[config.mk]
export PLATFORM = asap7
export DESIGN_NAME = mc_seq
export DESIGN_NICKNAME = d
export VERILOG_FILES = /design/src/rtl/mc_seq.sv
export SDC_FILE = /design/constraint.sdc
export NUM_CORES = 1
export LEC_CHECK = 0
export ABC_AREA = 1
export CAP_MARGIN = 30
export CORE_MARGIN = 2
export CORE_UTILIZATION = 35
export CORNER = WC
export CTS_CLUSTER_SIZE = 12
export DETAILED_ROUTE_END_ITERATION = 12
export DONT_BUFFER_PORTS = 1
export PLACE_DENSITY = 0.5
export SLEW_MARGIN = 15
export SYNTH_ARGS = -nofsm -noshare
export SYNTH_HDL_FRONTEND = slang
export SYNTH_SLANG_ARGS = --single-unit
[constraint.sdc]
# times in ps, capacitances in fF
create_clock -name clk -period 620 [get_ports clk]
set_clock_uncertainty 5 [all_clocks]
set_input_delay 93 -clock clk [delete_from_list [all_inputs] [get_ports clk]]
set_output_delay 93 -clock clk [all_outputs]
set_load 1 [all_outputs]
[src/rtl/mc_seq.sv]
// mc_seq: multi-cycle instruction sequencer.
// It walks each instruction through fetch, decode, execute, memory and writeback.
// It owns the program counter, the exception level (exl) bit and the retired-instruction counter.
// A memory handshake that stalls too long latches a sticky timeout and parks the sequencer in HALT.
//
// Ports
//   clk, reset                : clock, asynchronous active-low reset
//   run                       : sequencing enable, sampled in IDLE and at instruction completion
//   instr_class[2:0]          : 0 ALU 1 LOAD 2 STORE 3 BRANCH 4 JUMP 5 MFC0 6 MTC0 7 ERET
//   br_taken                  : branch condition, used in EXEC
//   br_target, jmp_target, epc: next-pc sources
//   irq                       : level interrupt request
//   mem_ack                   : memory completion
//   mem_req, mem_we           : memory request / write qualifier
//   pc                        : current instruction address
//   ir_load, reg_w, cp0_w, exl_set : single-cycle strobes
//   state[2:0]                : current state encoding
//   retired                   : completed-instruction count (wraps)
//   timeout_err               : sticky memory-timeout flag
//
// state  | meaning
// IDLE   | waiting for run
// FETCH  | instruction fetch request, or interrupt entry check
// DECODE | one-cycle decode
// EXEC   | execute; BRANCH/MTC0/ERET complete here
// MEM    | data access; STORE completes on ack
// WB     | register writeback; completes ALU/LOAD/JUMP/MFC0
// TRAP   | interrupt entry: set exl, vector pc
// HALT   | memory timeout, left only by reset
module mc_seq #(
  parameter int               WIDTH       = 32,
  parameter logic [WIDTH-1:0] RESET_PC    = WIDTH'(32'h0000_3000),
  parameter logic [WIDTH-1:0] TRAP_PC     = WIDTH'(32'h0000_4180),
  parameter int               MEM_TIMEOUT = 15
) (
  input  logic             clk,
  input  logic             reset,
  input  logic             run,
  input  logic [2:0]       instr_class,
  input  logic             br_taken,
  input  logic [WIDTH-1:0] br_target,
  input  logic [WIDTH-1:0] jmp_target,
  input  logic [WIDTH-1:0] epc,
  input  logic             irq,
  input  logic             mem_ack,
  output logic             mem_req,
  output logic             mem_we,
  output logic [WIDTH-1:0] pc,
  output logic             ir_load,
  output logic             reg_w,
  output logic             cp0_w,
  output logic             exl_set,
  output logic [2:0]       state,
  output logic [WIDTH-1:0] retired,
  output logic             timeout_err
);

  typedef enum logic [2:0] {
    S_IDLE   = 3'd0,
    S_FETCH  = 3'd1,
    S_DECODE = 3'd2,
    S_EXEC   = 3'd3,
    S_MEM    = 3'd4,
    S_WB     = 3'd5,
    S_TRAP   = 3'd6,
    S_HALT   = 3'd7
  } state_t;

  localparam logic [2:0] C_ALU    = 3'd0;
  localparam logic [2:0] C_LOAD   = 3'd1;
  localparam logic [2:0] C_STORE  = 3'd2;
  localparam logic [2:0] C_BRANCH = 3'd3;
  localparam logic [2:0] C_JUMP   = 3'd4;
  localparam logic [2:0] C_MFC0   = 3'd5;
  localparam logic [2:0] C_MTC0   = 3'd6;
  localparam logic [2:0] C_ERET   = 3'd7;

  // Wait count only ever holds 0 .. MEM_TIMEOUT-1; the last no-ack cycle goes to HALT instead.
  localparam int             WW        = (MEM_TIMEOUT < 2) ? 1 : $clog2(MEM_TIMEOUT);
  localparam logic [WW-1:0]  WAIT_LAST = WW'(MEM_TIMEOUT - 1);

  state_t           state_q, state_nxt;
  logic [WIDTH-1:0] pc_q, pc_nxt;
  logic [WIDTH-1:0] ret_q, ret_nxt;
  logic [WW-1:0]    wait_q, wait_nxt;
  logic             exl_q, exl_nxt;
  logic             terr_q, terr_nxt;
  logic             done;
  logic [WIDTH-1:0] pc_plus4;

  assign pc_plus4 = pc_q + WIDTH'(4);

  always_ff @(posedge clk or negedge reset) begin
    if (!reset) begin
      state_q <= S_IDLE;
      pc_q    <= RESET_PC;
      ret_q   <= '0;
      wait_q  <= '0;
      exl_q   <= 1'b0;
      terr_q  <= 1'b0;
    end else begin
      state_q <= state_nxt;
      pc_q    <= pc_nxt;
      ret_q   <= ret_nxt;
      wait_q  <= wait_nxt;
      exl_q   <= exl_nxt;
      terr_q  <= terr_nxt;
    end
  end

  always_comb begin
    state_nxt = state_q;
    pc_nxt    = pc_q;
    ret_nxt   = ret_q;
    wait_nxt  = '0;
    exl_nxt   = exl_q;
    terr_nxt  = terr_q;
    ir_load   = 1'b0;
    done      = 1'b0;

    case (state_q)
      S_IDLE: if (run) state_nxt = S_FETCH;

      S_FETCH: begin
        // Interrupts are only taken on a fresh fetch; an ack in that cycle is discarded.
        if (irq && !exl_q && (wait_q == '0)) begin
          state_nxt = S_TRAP;
        end else if (mem_ack) begin
          ir_load   = 1'b1;
          state_nxt = S_DECODE;
        end else if (wait_q == WAIT_LAST) begin
          state_nxt = S_HALT;
          terr_nxt  = 1'b1;
        end else begin
          wait_nxt = wait_q + WW'(1);
        end
      end

      S_DECODE: state_nxt = S_EXEC;

      S_EXEC: begin
        case (instr_class)
          C_ALU, C_MFC0:   state_nxt = S_WB;
          C_LOAD, C_STORE: state_nxt = S_MEM;
          C_BRANCH: begin
            pc_nxt = br_taken ? br_target : pc_plus4;
            done   = 1'b1;
          end
          C_JUMP: begin
            pc_nxt    = jmp_target;
            state_nxt = S_WB;
          end
          C_MTC0: begin
            pc_nxt = pc_plus4;
            done   = 1'b1;
          end
          C_ERET: begin
            pc_nxt  = epc;
            exl_nxt = 1'b0;
            done    = 1'b1;
          end
          default: state_nxt = S_WB;
        endcase
      end

      S_MEM: begin
        if (mem_ack) begin
          if (instr_class == C_STORE) begin
            pc_nxt = pc_plus4;
            done   = 1'b1;
          end else begin
            state_nxt = S_WB;
          end
        end else if (wait_q == WAIT_LAST) begin
          state_nxt = S_HALT;
          terr_nxt  = 1'b1;
        end else begin
          wait_nxt = wait_q + WW'(1);
        end
      end

      S_WB: begin
        // JUMP already loaded its target in EXEC.
        if (instr_class != C_JUMP) pc_nxt = pc_plus4;
        done = 1'b1;
      end

      S_TRAP: begin
        exl_nxt   = 1'b1;
        pc_nxt    = TRAP_PC;
        state_nxt = S_FETCH;
      end

      S_HALT: state_nxt = S_HALT;

      default: state_nxt = S_IDLE;
    endcase

    if (done) begin
      ret_nxt   = ret_q + WIDTH'(1);
      state_nxt = run ? S_FETCH : S_IDLE;
    end
  end

  assign mem_req     = (state_q == S_FETCH) || (state_q == S_MEM);
  assign mem_we      = (state_q == S_MEM) && (instr_class == C_STORE);
  assign reg_w       = (state_q == S_WB);
  assign cp0_w       = (state_q == S_EXEC) && (instr_class == C_MTC0);
  assign exl_set     = (state_q == S_TRAP);
  assign state       = state_q;
  assign pc          = pc_q;
  assign retired     = ret_q;
  assign timeout_err = terr_q;

endmodule

==> results of run 1 <==
[flip-flops by register name, summed over array words and instances (netlist names)]
signal and flops:
pc 32, wait_q 4, state 3, exl_q 1
timeout_err 1, retired 32
[power groups by stage]
| stage | Sequential (W) | Clock, W | Combinational [W] |
|---|---|---|---|
| final | 0.000214 | 0.0000783 | 0.000437 |
| after global routing | 0.000219 | 0.0000826 | 0.000466 |
| after CTS | 0.000215 | 0.0000804 | 0.000444 |
| after detailed placement | 0.000218 | 0 | 0.000441 |
| after global placement | 0.000218 | 0 | 0.000440 |
| after floorplan | 0.000206 | 0 | 0.000400 |
[area by class of cell]
class / count / area, um^2
Clock inverter: 4 / 0.612
Sequential cell: 73 / 27.7
Tap cell: 120 / 3.50
Fill cell: 1472 / 163
Multi-Input combinational cell: 564 / 59.8
Clock buffer: 12 / 1.37
Tie cell: 73 / 3.19
Timing Repair Buffer: 15 / 1.34
Inverter: 134 / 5.96
[worst max-delay path, stage by stage, from the launching register on]
cell and delay [ps]:
DFFASRHQNx1 130, INVx2 56, NOR2x2 46, NAND2x1 29
INVx2 20, AOI21x1 39, NAND2x2 61, INVx2 82
AO21x1 43, OA21x2 31
[worst min-delay path by stage]
stage,slack (ps),cells past startpoint,endpoint,from
3_5_place_dp,65,0,pc[24],reset
3_3_place_gp,65,0,pc[24],reset
2_1_floorplan,45,0,pc[12],reset
4_1_cts,6,2,state[0],run
6_report,10,1,pc[5],reset
5_1_grt,2,2,state[0],run
[cell usage after synthesis, drive strengths merged (5+ instances only)]
cell	count
OR3	5
AND2	40
AOI22	25
BUF	27
NAND2	110
AND3	27
INV	134
AO22	16
AO21	32
DFFASRHQN	73
NOR2	108
OA21	37
OAI21	53
NAND3	7
XOR2	44
AOI21	38
AND4	7
[per-stage QoR]
step	instance area, um^2	hold slack (ps)	util, %	power (W)	instances
after detailed placement	101	65.1	38.0	0.000659	978
after floorplan	98.9	45.2	-	0.000606	871
after CTS	103	6.07	38.8	0.000740	995
after global routing	103	2.10	38.8	0.000767	995
final	103	9.56	38.8	0.000729	995
after global placement	101	65.1	38.0	0.000658	978
[timing repair]
action | CTS | global route
setup buffers | 0 | 0
hold buffers | 1 | 0
hold endpoints to repair | 73 | 0
[layer usage]
layer	part of all wire, %	GRT usage [%]
M6	0.12	0
M4	11	4.15
M2	36	13.8
M3	46	14.1
M5	6.4	2.81
M7	0	0
[kinds of logic (layout without fill, tap and decap cells)]
family | count (synthesis) | in the layout
and+or+nand+nor | 311 | 311
buffers and inverters | 161 | 165
xor gates and xnor gates | 44 | 44
AOI/OAI and AO/OA | 209 | 209
other | 1 | 73
DFF | 73 | 73
==> metrics.md, run 1 <==
| Metric | Value |
|---|---|
| Status | `finished, final reports clean` |
| All-layer global routing usage | `7.11%` |
| Routed len/inst | `2.58 um` |
| Worst path required time | `686 ps` |
| Setup crit end | `state[0]` |
| Hpwl dp | `2.07 mm` |
| XOR/XNOR Fraction of Synth Area | `7.42%` |
| Number of antenna-violating nets in the routed design | `0` |
| Grt ovf | `0` |
| Yosys top cell area share | `28.9%` |
| P&R area growth vs syn | `8.11%` |
| Max Fanout on Critical Path | `16` |
| Mapped Area | `95.7 um^2` |
| Clock power share | `10.7%` |
| GP Congestion | `0.556` |
| Peak supply drop | `0.00298 V` |
| Drt pass-1 iters | `4` |
| Worst reg2reg path startpoint | `state[0]` |
| Die height | `20.5 um` |
| Period utilisation layout | `91.9%` |
| Reg2reg setup slack | `50 ps` |
| Sw Share | `49.2%` |
| Synthesis warning total | `1` |
| Simple-Gate Fraction of Synth Area | `29.8%` |
| Clock transition at the registers of the reported paths | `38 ps` |
| WL M4 | `280 um` |
| M3 WL post-DR | `1.19 mm` |
| Skew-Pair Late Insertion Delay | `97 ps` |
| Cell Pwr Density | `7050 nW/um^2` |
| Ys async rst share | `100%` |
| Remaining DRCs | `0` |
| Unrepaired setup endpoints after global routing | `false` |
| RR Endpoint | `state[0]` |
| Core area | `267 um^2` |
| Area contributors post-synth | `DFFASRHQNx1, NOR2x1, NAND2x1, XOR2x2, OAI21x1` |
| Reported max-cap violation count | `0` |
| Final setup fails | `0` |
| Clk sinks | `73` |
| Pin count of the biggest net entering global routing | `74` |
| Number of H-tree levels | `3` |
| Number of CTS-inserted buffers | `9` |
| Number of global-route vias before repair | `6304` |
| First-pass GRT wire length | `3.75 mm` |
| CP Capture Type | `flip-flop` |
| Kind of critical path | `flip-flop to flip-flop` |
| Slew @ Worst Pin | `202 ps` |
| CTS tree | `done` |
| Die area | `422 um^2` |
| Chip width | `20.5 um` |
| Slew Limit Fails | `0` |
| Post-Synthesis Cells | `799` |
| CP startpoint kind | `flip-flop` |
| Seq pwr share | `29.3%` |
| Site Rows | `60` |
| Share of layout cells above drive strength 1 | `18.7%` |
| Gate power share | `59.9%` |
| Area share of fa/ha/maj cells after synthesis | `0%` |
| Post-synth top flop | `DFFASRHQNx1` |
| Worst Setup SP | `state[0]` |
| Worst slew margin | `36.9%` |
| R2R cell count | `9` |
| Setup ws final | `50.0 ps` |
| Detailed Route Iter0 Violations | `108` |
| Register bit count reported by yosys | `73` |
| Vias per cell | `6.86` |
| Netlist cell types | `34` |
| Fin crit period | `570 ps` |
| Int Pwr | `0.000370 W` |
| Nets | `975` |
| Largest family of logic cells by synthesized area | `simple AND/OR/NAND/NOR gates` |
| Port-buffer cells | `0` |
| Routed WL | `2.57 mm` |
| Ant diodes | `0` |
| Arrival time worst endpoint | `636 ps` |
| Pre-CTS setup slack | `47.1 ps` |
| Max clock buf depth | `2` |
| Via count | `6830` |
| Net switching power | `0.000358 W` |
| Register area share after synthesis | `28.9%` |
| Hold Violations, Final | `0` |
| Min-delay worst type | `input pin to asynchronous set/reset pin` |
| CTS Root Cell | `BUFx4` |
| M2 Wirelength | `927 um` |
| Commonest non-fill, non-tap cells in the layout | `INVx1, NOR2x1, NAND2x1` |
| I/O pin cnt | `179` |
| Syn_area_per_cell | `0.120 um^2` |
| Commonest non-fill, non-tap cell in the layout | `INVx1` |
| Area leader, netlist | `DFFASRHQNx1` |
| Leakage power | `967 nW` |
| Sum Neg Setup Slack | `0 ps` |
| Post-synthesis compound-gate area fraction | `25.3%` |
| Starting density of the core | `35.9%` |
| Fmax | `1750 MHz` |
Note: power is estimated with default switching activity, not from simulation.
==> run 2, diff against run 1 <==
--- a/config.mk
+++ b/config.mk
@@ -13,7 +13,7 @@
 export CTS_CLUSTER_SIZE = 12
 export DETAILED_ROUTE_END_ITERATION = 12
 export DONT_BUFFER_PORTS = 1
-export PLACE_DENSITY = 0.5
+export PLACE_DENSITY = 0.52
 export SLEW_MARGIN = 15
 export SYNTH_ARGS = -nofsm -noshare
 export SYNTH_HDL_FRONTEND = slang
==> constraint.sdc (replaced) <==
# times in ps, capacitances in fF
create_clock -name clk -period 490 [get_ports clk]
set_clock_uncertainty 5 [all_clocks]
set_input_delay 73.5 -clock clk [delete_from_list [all_inputs] [get_ports clk]]
set_output_delay 73.5 -clock clk [all_outputs]
set_load 1 [all_outputs]
==> run 2 against run 1 <==
Core utilization rose by 1.7 points. Cell area rose by 4.4%. Register-to-register slack got worse by 30 ps. Total power rose by 33%. Via count rose by 4.9%. Die area did not move. Global-route usage rose by 0.051 points.
==> metrics.md, run 2 (same netlist as run 1, synthesis figures left out) <==
| Metric | Value |
|---|---|
| Status | `finished, final reports clean` |
| Final hold slack | `6.43 ps` |
| I/O pin cnt | `179` |
| Hold Violations, Final | `0` |
| Routed WL | `2.60 mm` |
| CTS Root Cell | `BUFx4` |
| Gate power share | `63.6%` |
| Slew Limit Fails | `0` |
| Worst reg2reg path startpoint | `pc[3]` |
| Pin count of the biggest net entering global routing | `74` |
| Vias per cell | `6.82` |
| Worst path max stage delay | `101 ps` |
| Number of global-route vias before repair | `6656` |
| Fmax | `2130 MHz` |
| Drt pass-1 iters | `4` |
| Cell-by-cell trace of the critical path | `NOR2x1, NAND2x2, NOR2x1, NAND2x2, NOR2x1, INVx1, NAND2x1, OAI21x1, OAI21x1, AOI21x1` |
| Ant diodes | `0` |
| Reported max-cap violation count | `0` |
| Clk sinks | `73` |
| Kind of critical path | `flip-flop to flip-flop` |
| Net switching power | `0.000469 W` |
| Reg2reg setup slack | `20 ps` |
| Worst slew margin | `37.7%` |
| Clock power share | `10.0%` |
| Starting density of the core | `35.9%` |
| Int Pwr | `0.000502 W` |
| Final Non-Filler Cells | `1051` |
| Min-delay worst type | `input pin to flip-flop` |
| Unrepaired setup endpoints after global routing | `true` |
| Sw Share | `48.2%` |
| Max Fanout on Critical Path | `6` |
| Clock transition at the registers of the reported paths | `42 ps` |
| Core area | `267 um^2` |
| Commonest non-fill, non-tap cell in the layout | `INVx1` |
| P&R area growth vs syn | `12.9%` |
| Period utilisation layout | `96.0%` |
| Crit path depth | `10` |
| CP startpoint kind | `flip-flop` |
| RR Endpoint | `pc[30]` |
| Hpwl dp | `2.11 mm` |
| Fillers | `1510` |
| Seq pwr share | `26.3%` |
| Die area | `422 um^2` |
| Peak supply drop | `0.00377 V` |
| Buf+Inv Stages, Crit Path | `1` |
| Leakage power | `1060 nW` |
| Placed instance count | `1021` |
| Hold Path Stages | `3` |
| All-layer global routing usage | `7.16%` |
| Port-buffer cells | `0` |
| Cell mode on critical path | `NOR2x1` |
| Number of H-tree levels | `3` |
| GP Congestion | `0.544` |
| CTS tree | `done` |
| Grt ovf | `0` |
| Chip width | `20.5 um` |
| Cell Pwr Density | `8990 nW/um^2` |
| Number of antenna-violating nets in the routed design | `0` |
| Fin crit period | `470 ps` |
| Worst Setup SP | `pc[3]` |
| Slew @ Worst Pin | `199 ps` |
| Number of CTS-inserted buffers | `9` |
| Site Rows | `60` |
| Slowest CP cell | `DFFASRHQNx1` |
| Setup crit end | `pc[30]` |
| Final setup fails | `0` |
| First-pass GRT wire length | `3.84 mm` |
| Setup ws final | `19.6 ps` |
| Die height | `20.5 um` |
| CP Capture Type | `flip-flop` |
| Nets | `1031` |
| Detailed Route Iter0 Violations | `130` |
| Routed len/inst | `2.47 um` |
| Via count | `7167` |
| R2R cell count | `10` |
| Worst path required time | `551 ps` |
| Share of layout cells above drive strength 1 | `24.2%` |
| Skew-Pair Late Insertion Delay | `97 ps` |
| Arrival time worst endpoint | `531 ps` |
| Remaining DRCs | `0` |
| Critical path's top delay family | `simple AND/OR/NAND/NOR gates` |
| Max clock buf depth | `2` |
| Commonest non-fill, non-tap cells in the layout | `INVx1, NOR2x1, NAND2x1` |
| Pre-CTS setup slack | `2.79 ps` |
==> run 2: metal layers <==
layer	GRT usage [%]	up-vias	routed length [um]
M1	-	2739	-
M2	14.3	3944	944
M3	13.9	346	1210
M4	3.91	136	269
M5	3.06	2	174
M6	0	0	0
M7	0	-	0
==> run 2: power by group through the flow <==
stage	combinational, W	clock [W]	sequential, W
after floorplan	0.000508	0	0.000261
after global placement	0.000604	0	0.000260
after detailed placement	0.000607	0	0.000260
after CTS	0.000614	0.0000995	0.000256
after global routing	0.000658	0.000104	0.000260
final	0.000618	0.0000976	0.000256
==> run 2: worst min-delay path by stage <==
stage                        startpoint  endpoint
after CTS                 br_target[14]    pc[14]
after detailed placement          reset    pc[28]
after global placement            reset    pc[28]
after floorplan                   reset    pc[12]
after global routing      br_target[17]    pc[17]
final                     br_target[17]    pc[17]
==> run 2: stage by stage <==
stage | TNS [ps] | power (W) | utilization [%] | cell area [um^2]
after global placement | 0 | 0.000864 | 39.3 | 105
after floorplan | -0.163 | 0.000769 | - | 98.9
after CTS | 0 | 0.000969 | 40.1 | 107
after global routing | -4.56 | 0.00102 | 40.5 | 108
final | 0 | 0.000971 | 40.5 | 108
after detailed placement | 0 | 0.000867 | 39.3 | 105
==> run 2: final cells by class <==
type | instances | area, um^2 | share of cell area [%]
multi-input cells | 565 | 60.2 | 55.7
inverters | 134 | 6.01 | 5.56
clock buffers | 11 | 1.27 | 1.17
flip-flops and latches | 73 | 27.7 | 25.6
well taps | 120 | 3.50 | 3.24
repair buffers | 70 | 5.79 | 5.36
clock inverters | 5 | 0.467 | 0.432
tie cells | 73 | 3.19 | 2.96
==> run 2: repair_timing <==
| action | CTS | global route |
|---|---|---|
| hold buffers | 4 | 1 |
| gates cloned | 0 | 1 |
| pin swaps | 0 | 2 |
| setup endpoints to repair | 4 | 34 |
| setup buffers | 1 | 7 |
| hold endpoints to repair | 78 | 1 |
==> run 2: worst register-to-register path: cells and delay by family (launching register included) <==
| family | cells | stage delay [ps] |
|---|---|---|
| flops | 1 | 101 |
| simple gates | 6 | 235 |
| buf+inv | 1 | 31 |
| compound gates | 3 | 67 |
==> run 3, diff against run 2 <==
--- a/config.mk
+++ b/config.mk
@@ -13,7 +13,9 @@
 export CTS_CLUSTER_SIZE = 12
 export DETAILED_ROUTE_END_ITERATION = 12
 export DONT_BUFFER_PORTS = 1
+export GPL_TIMING_DRIVEN = 0
 export PLACE_DENSITY = 0.52
+export RECOVER_POWER = 50
 export SLEW_MARGIN = 15
 export SYNTH_ARGS = -nofsm -noshare
 export SYNTH_HDL_FRONTEND = slang
==> run 3 against run 2 <==
The run now ends with max-slew violations, negative setup slack unresolved. Sequential share of layout area is 0.53 points lower. Register-to-register slack worse by 19 ps. Non-clock buffer count is 6 higher. Count of clock-buffer cells in the layout up 1. Flip-flop and latch count unchanged. Via count up 0.93%. Die area stayed put. Worst hold slack worse by 1.7 ps. Critical endpoint is now ir_load.
==> metrics.md, run 3 (same netlist as run 1, synthesis figures left out) <==
| Metric | Value |
|---|---|
| Status | `finished with violations` |
| Failing checks | `max-slew violations, negative setup slack` |
| Hold_sp | `br_target[14]` |
| Remaining DRCs | `0` |
| Pre-CTS setup slack | `-63.4 ps` |
| Leakage power | `1100 nW` |
| Hold worst-path end | `pc[14]` |
| Slew Limit Fails | `74` |
| Commonest non-fill, non-tap cells in the layout | `INVx1, NOR2x1, NAND2x1` |
| Grt ovf | `0` |
| Cell Pwr Density | `9310 nW/um^2` |
| P&R area growth vs syn | `15.3%` |
| Die area | `422 um^2` |
| CP Capture Type | `output pin` |
| Detailed Route Iter0 Violations | `73` |
| Worst path required time | `412 ps` |
| R2R cell count | `11` |
| Clock transition at the registers of the reported paths | `41 ps` |
| Chip width | `20.5 um` |
| Vias per cell | `6.84` |
| Pin count of the biggest net entering global routing | `74` |
| Setup ws final | `-1.47 ps` |
| Power Total | `0.00103 W` |
| Site Rows | `60` |
| Min-delay worst type | `input pin to flip-flop` |
| I/O pin cnt | `179` |
| CTS tree | `done` |
| All-layer global routing usage | `7.42%` |
| Post-placement cell area | `102 um^2` |
| Clk sinks | `73` |
| Ant diodes | `0` |
| Via count | `7234` |
| CTS Root Cell | `BUFx4` |
| Final setup fails | `1` |
| GP Congestion | `0.543` |
| Number of antenna-violating nets in the routed design | `0` |
| Unrepaired setup endpoints after global routing | `true` |
| Routed WL | `2.74 mm` |
| Fmax | `2030 MHz` |
| Number of global-route vias before repair | `6643` |
| Worst slew margin | `-68.8%` |
| Skew-Pair Late Insertion Delay | `97 ps` |
| Final hold slack | `4.75 ps` |
| CP startpoint kind | `flip-flop` |
| Worst reg2reg path startpoint | `state[1]` |
| Reported max-cap violation count | `0` |
| Commonest non-fill, non-tap cell in the layout | `INVx1` |
| Hpwl dp | `2.17 mm` |
| Drt pass-1 iters | `3` |
| Starting density of the core | `35.9%` |
| Share of layout cells above drive strength 1 | `26.5%` |
| Arrival time worst endpoint | `413 ps` |
| Hold Path Stages | `3` |
| Kind of critical path | `flip-flop to output pin` |
| RR Endpoint | `retired[22]` |
| Nets | `1037` |
| Max clock buf depth | `2` |
| Port-buffer cells | `0` |
| Final Cell Area | `110 um^2` |
| Die height | `20.5 um` |
| Routed len/inst | `2.59 um` |
| Core area | `267 um^2` |
| Hold Violations, Final | `0` |
| Max Fanout on Critical Path | `5` |
| Period utilisation layout | `100%` |
| Reg2reg setup slack | `1 ps` |
| Peak supply drop | `0.00371 V` |
| Fin crit period | `491 ps` |
| First-pass GRT wire length | `3.92 mm` |
| Number of H-tree levels | `3` |
| Number of CTS-inserted buffers | `9` |
| Slew @ Worst Pin | `540 ps` |
## run 3: cell count changes in the layout (fill, tap and decap cells not counted), sizes merged
cell / before / now
CKINVDC: 0 / 1
BUF: 81 / 88
INV: 139 / 137
## run 3: worst max-delay path by stage
stage	cells past startpoint	from	end	slack (ps)
final	5	state[1]	ir_load	-1
after global routing	11	state[1]	retired[6]	-21
after CTS	10	state[1]	pc[23]	-5
after detailed placement	10	state[1]	retired[26]	-63
after global placement	10	state[1]	retired[26]	-65
after floorplan	10	state[0]	pc[4]	-0.2
## run 3: repair_timing
item / in CTS / in global routing
endpoints found under the hold margin: 78 / 1
gates cloned: 1 / 4
endpoints found under the setup margin: 66 / 60
hold buffers: 4 / 1
pin swaps: 3 / 16
setup buffers: 9 / 31
## run 3: final cells by class
| class | instances | area (um^2) |
|---|---|---|
| well taps | 120 | 3.50 |
| plain buffers | 27 | 2.80 |
| repair buffers | 49 | 4.07 |
| fillers | 1523 | 156 |
| clock buffers | 12 | 1.40 |
| inverters | 134 | 6.01 |
| tie cells | 73 | 3.19 |
| multi-input cells | 565 | 61.1 |
| clock inverters | 4 | 0.598 |
| flip-flops and latches | 73 | 27.7 |
## run 3: layer usage
layer  track usage, %  routed length [um]
M2               14.5                 949
M3               14.5                1290
M4               4.06                 297
M5               3.35                 195
M6                  0                   0
M7                  0                   0
## run 3: critical path: stages (launching register included)
cell         delay, ps
DFFASRHQNx1        109
BUFx3               43
BUFx2               34
AND3x2              37
OA211x2             60
BUFx2               32
## run 3: report_power, final
group          total [W]  internal, W  switching [W]
clock           0.000102    0.0000447      0.0000568
combinational   0.000665     0.000295       0.000368
sequential      0.000261     0.000196      0.0000655
## run 3: metrics by stage
| step | instances | setup TNS, ps | util (%) |
|---|---|---|---|
| finish | 1057 | -1.47 | 41.4 |
| global route | 1057 | -356 | 41.4 |
| CTS | 1021 | -45.4 | 39.7 |
| detailed placement | 991 | -2977 | 38.4 |
| global placement | 991 | -2941 | 38.4 |
| floorplan | 871 | -0.163 | - |
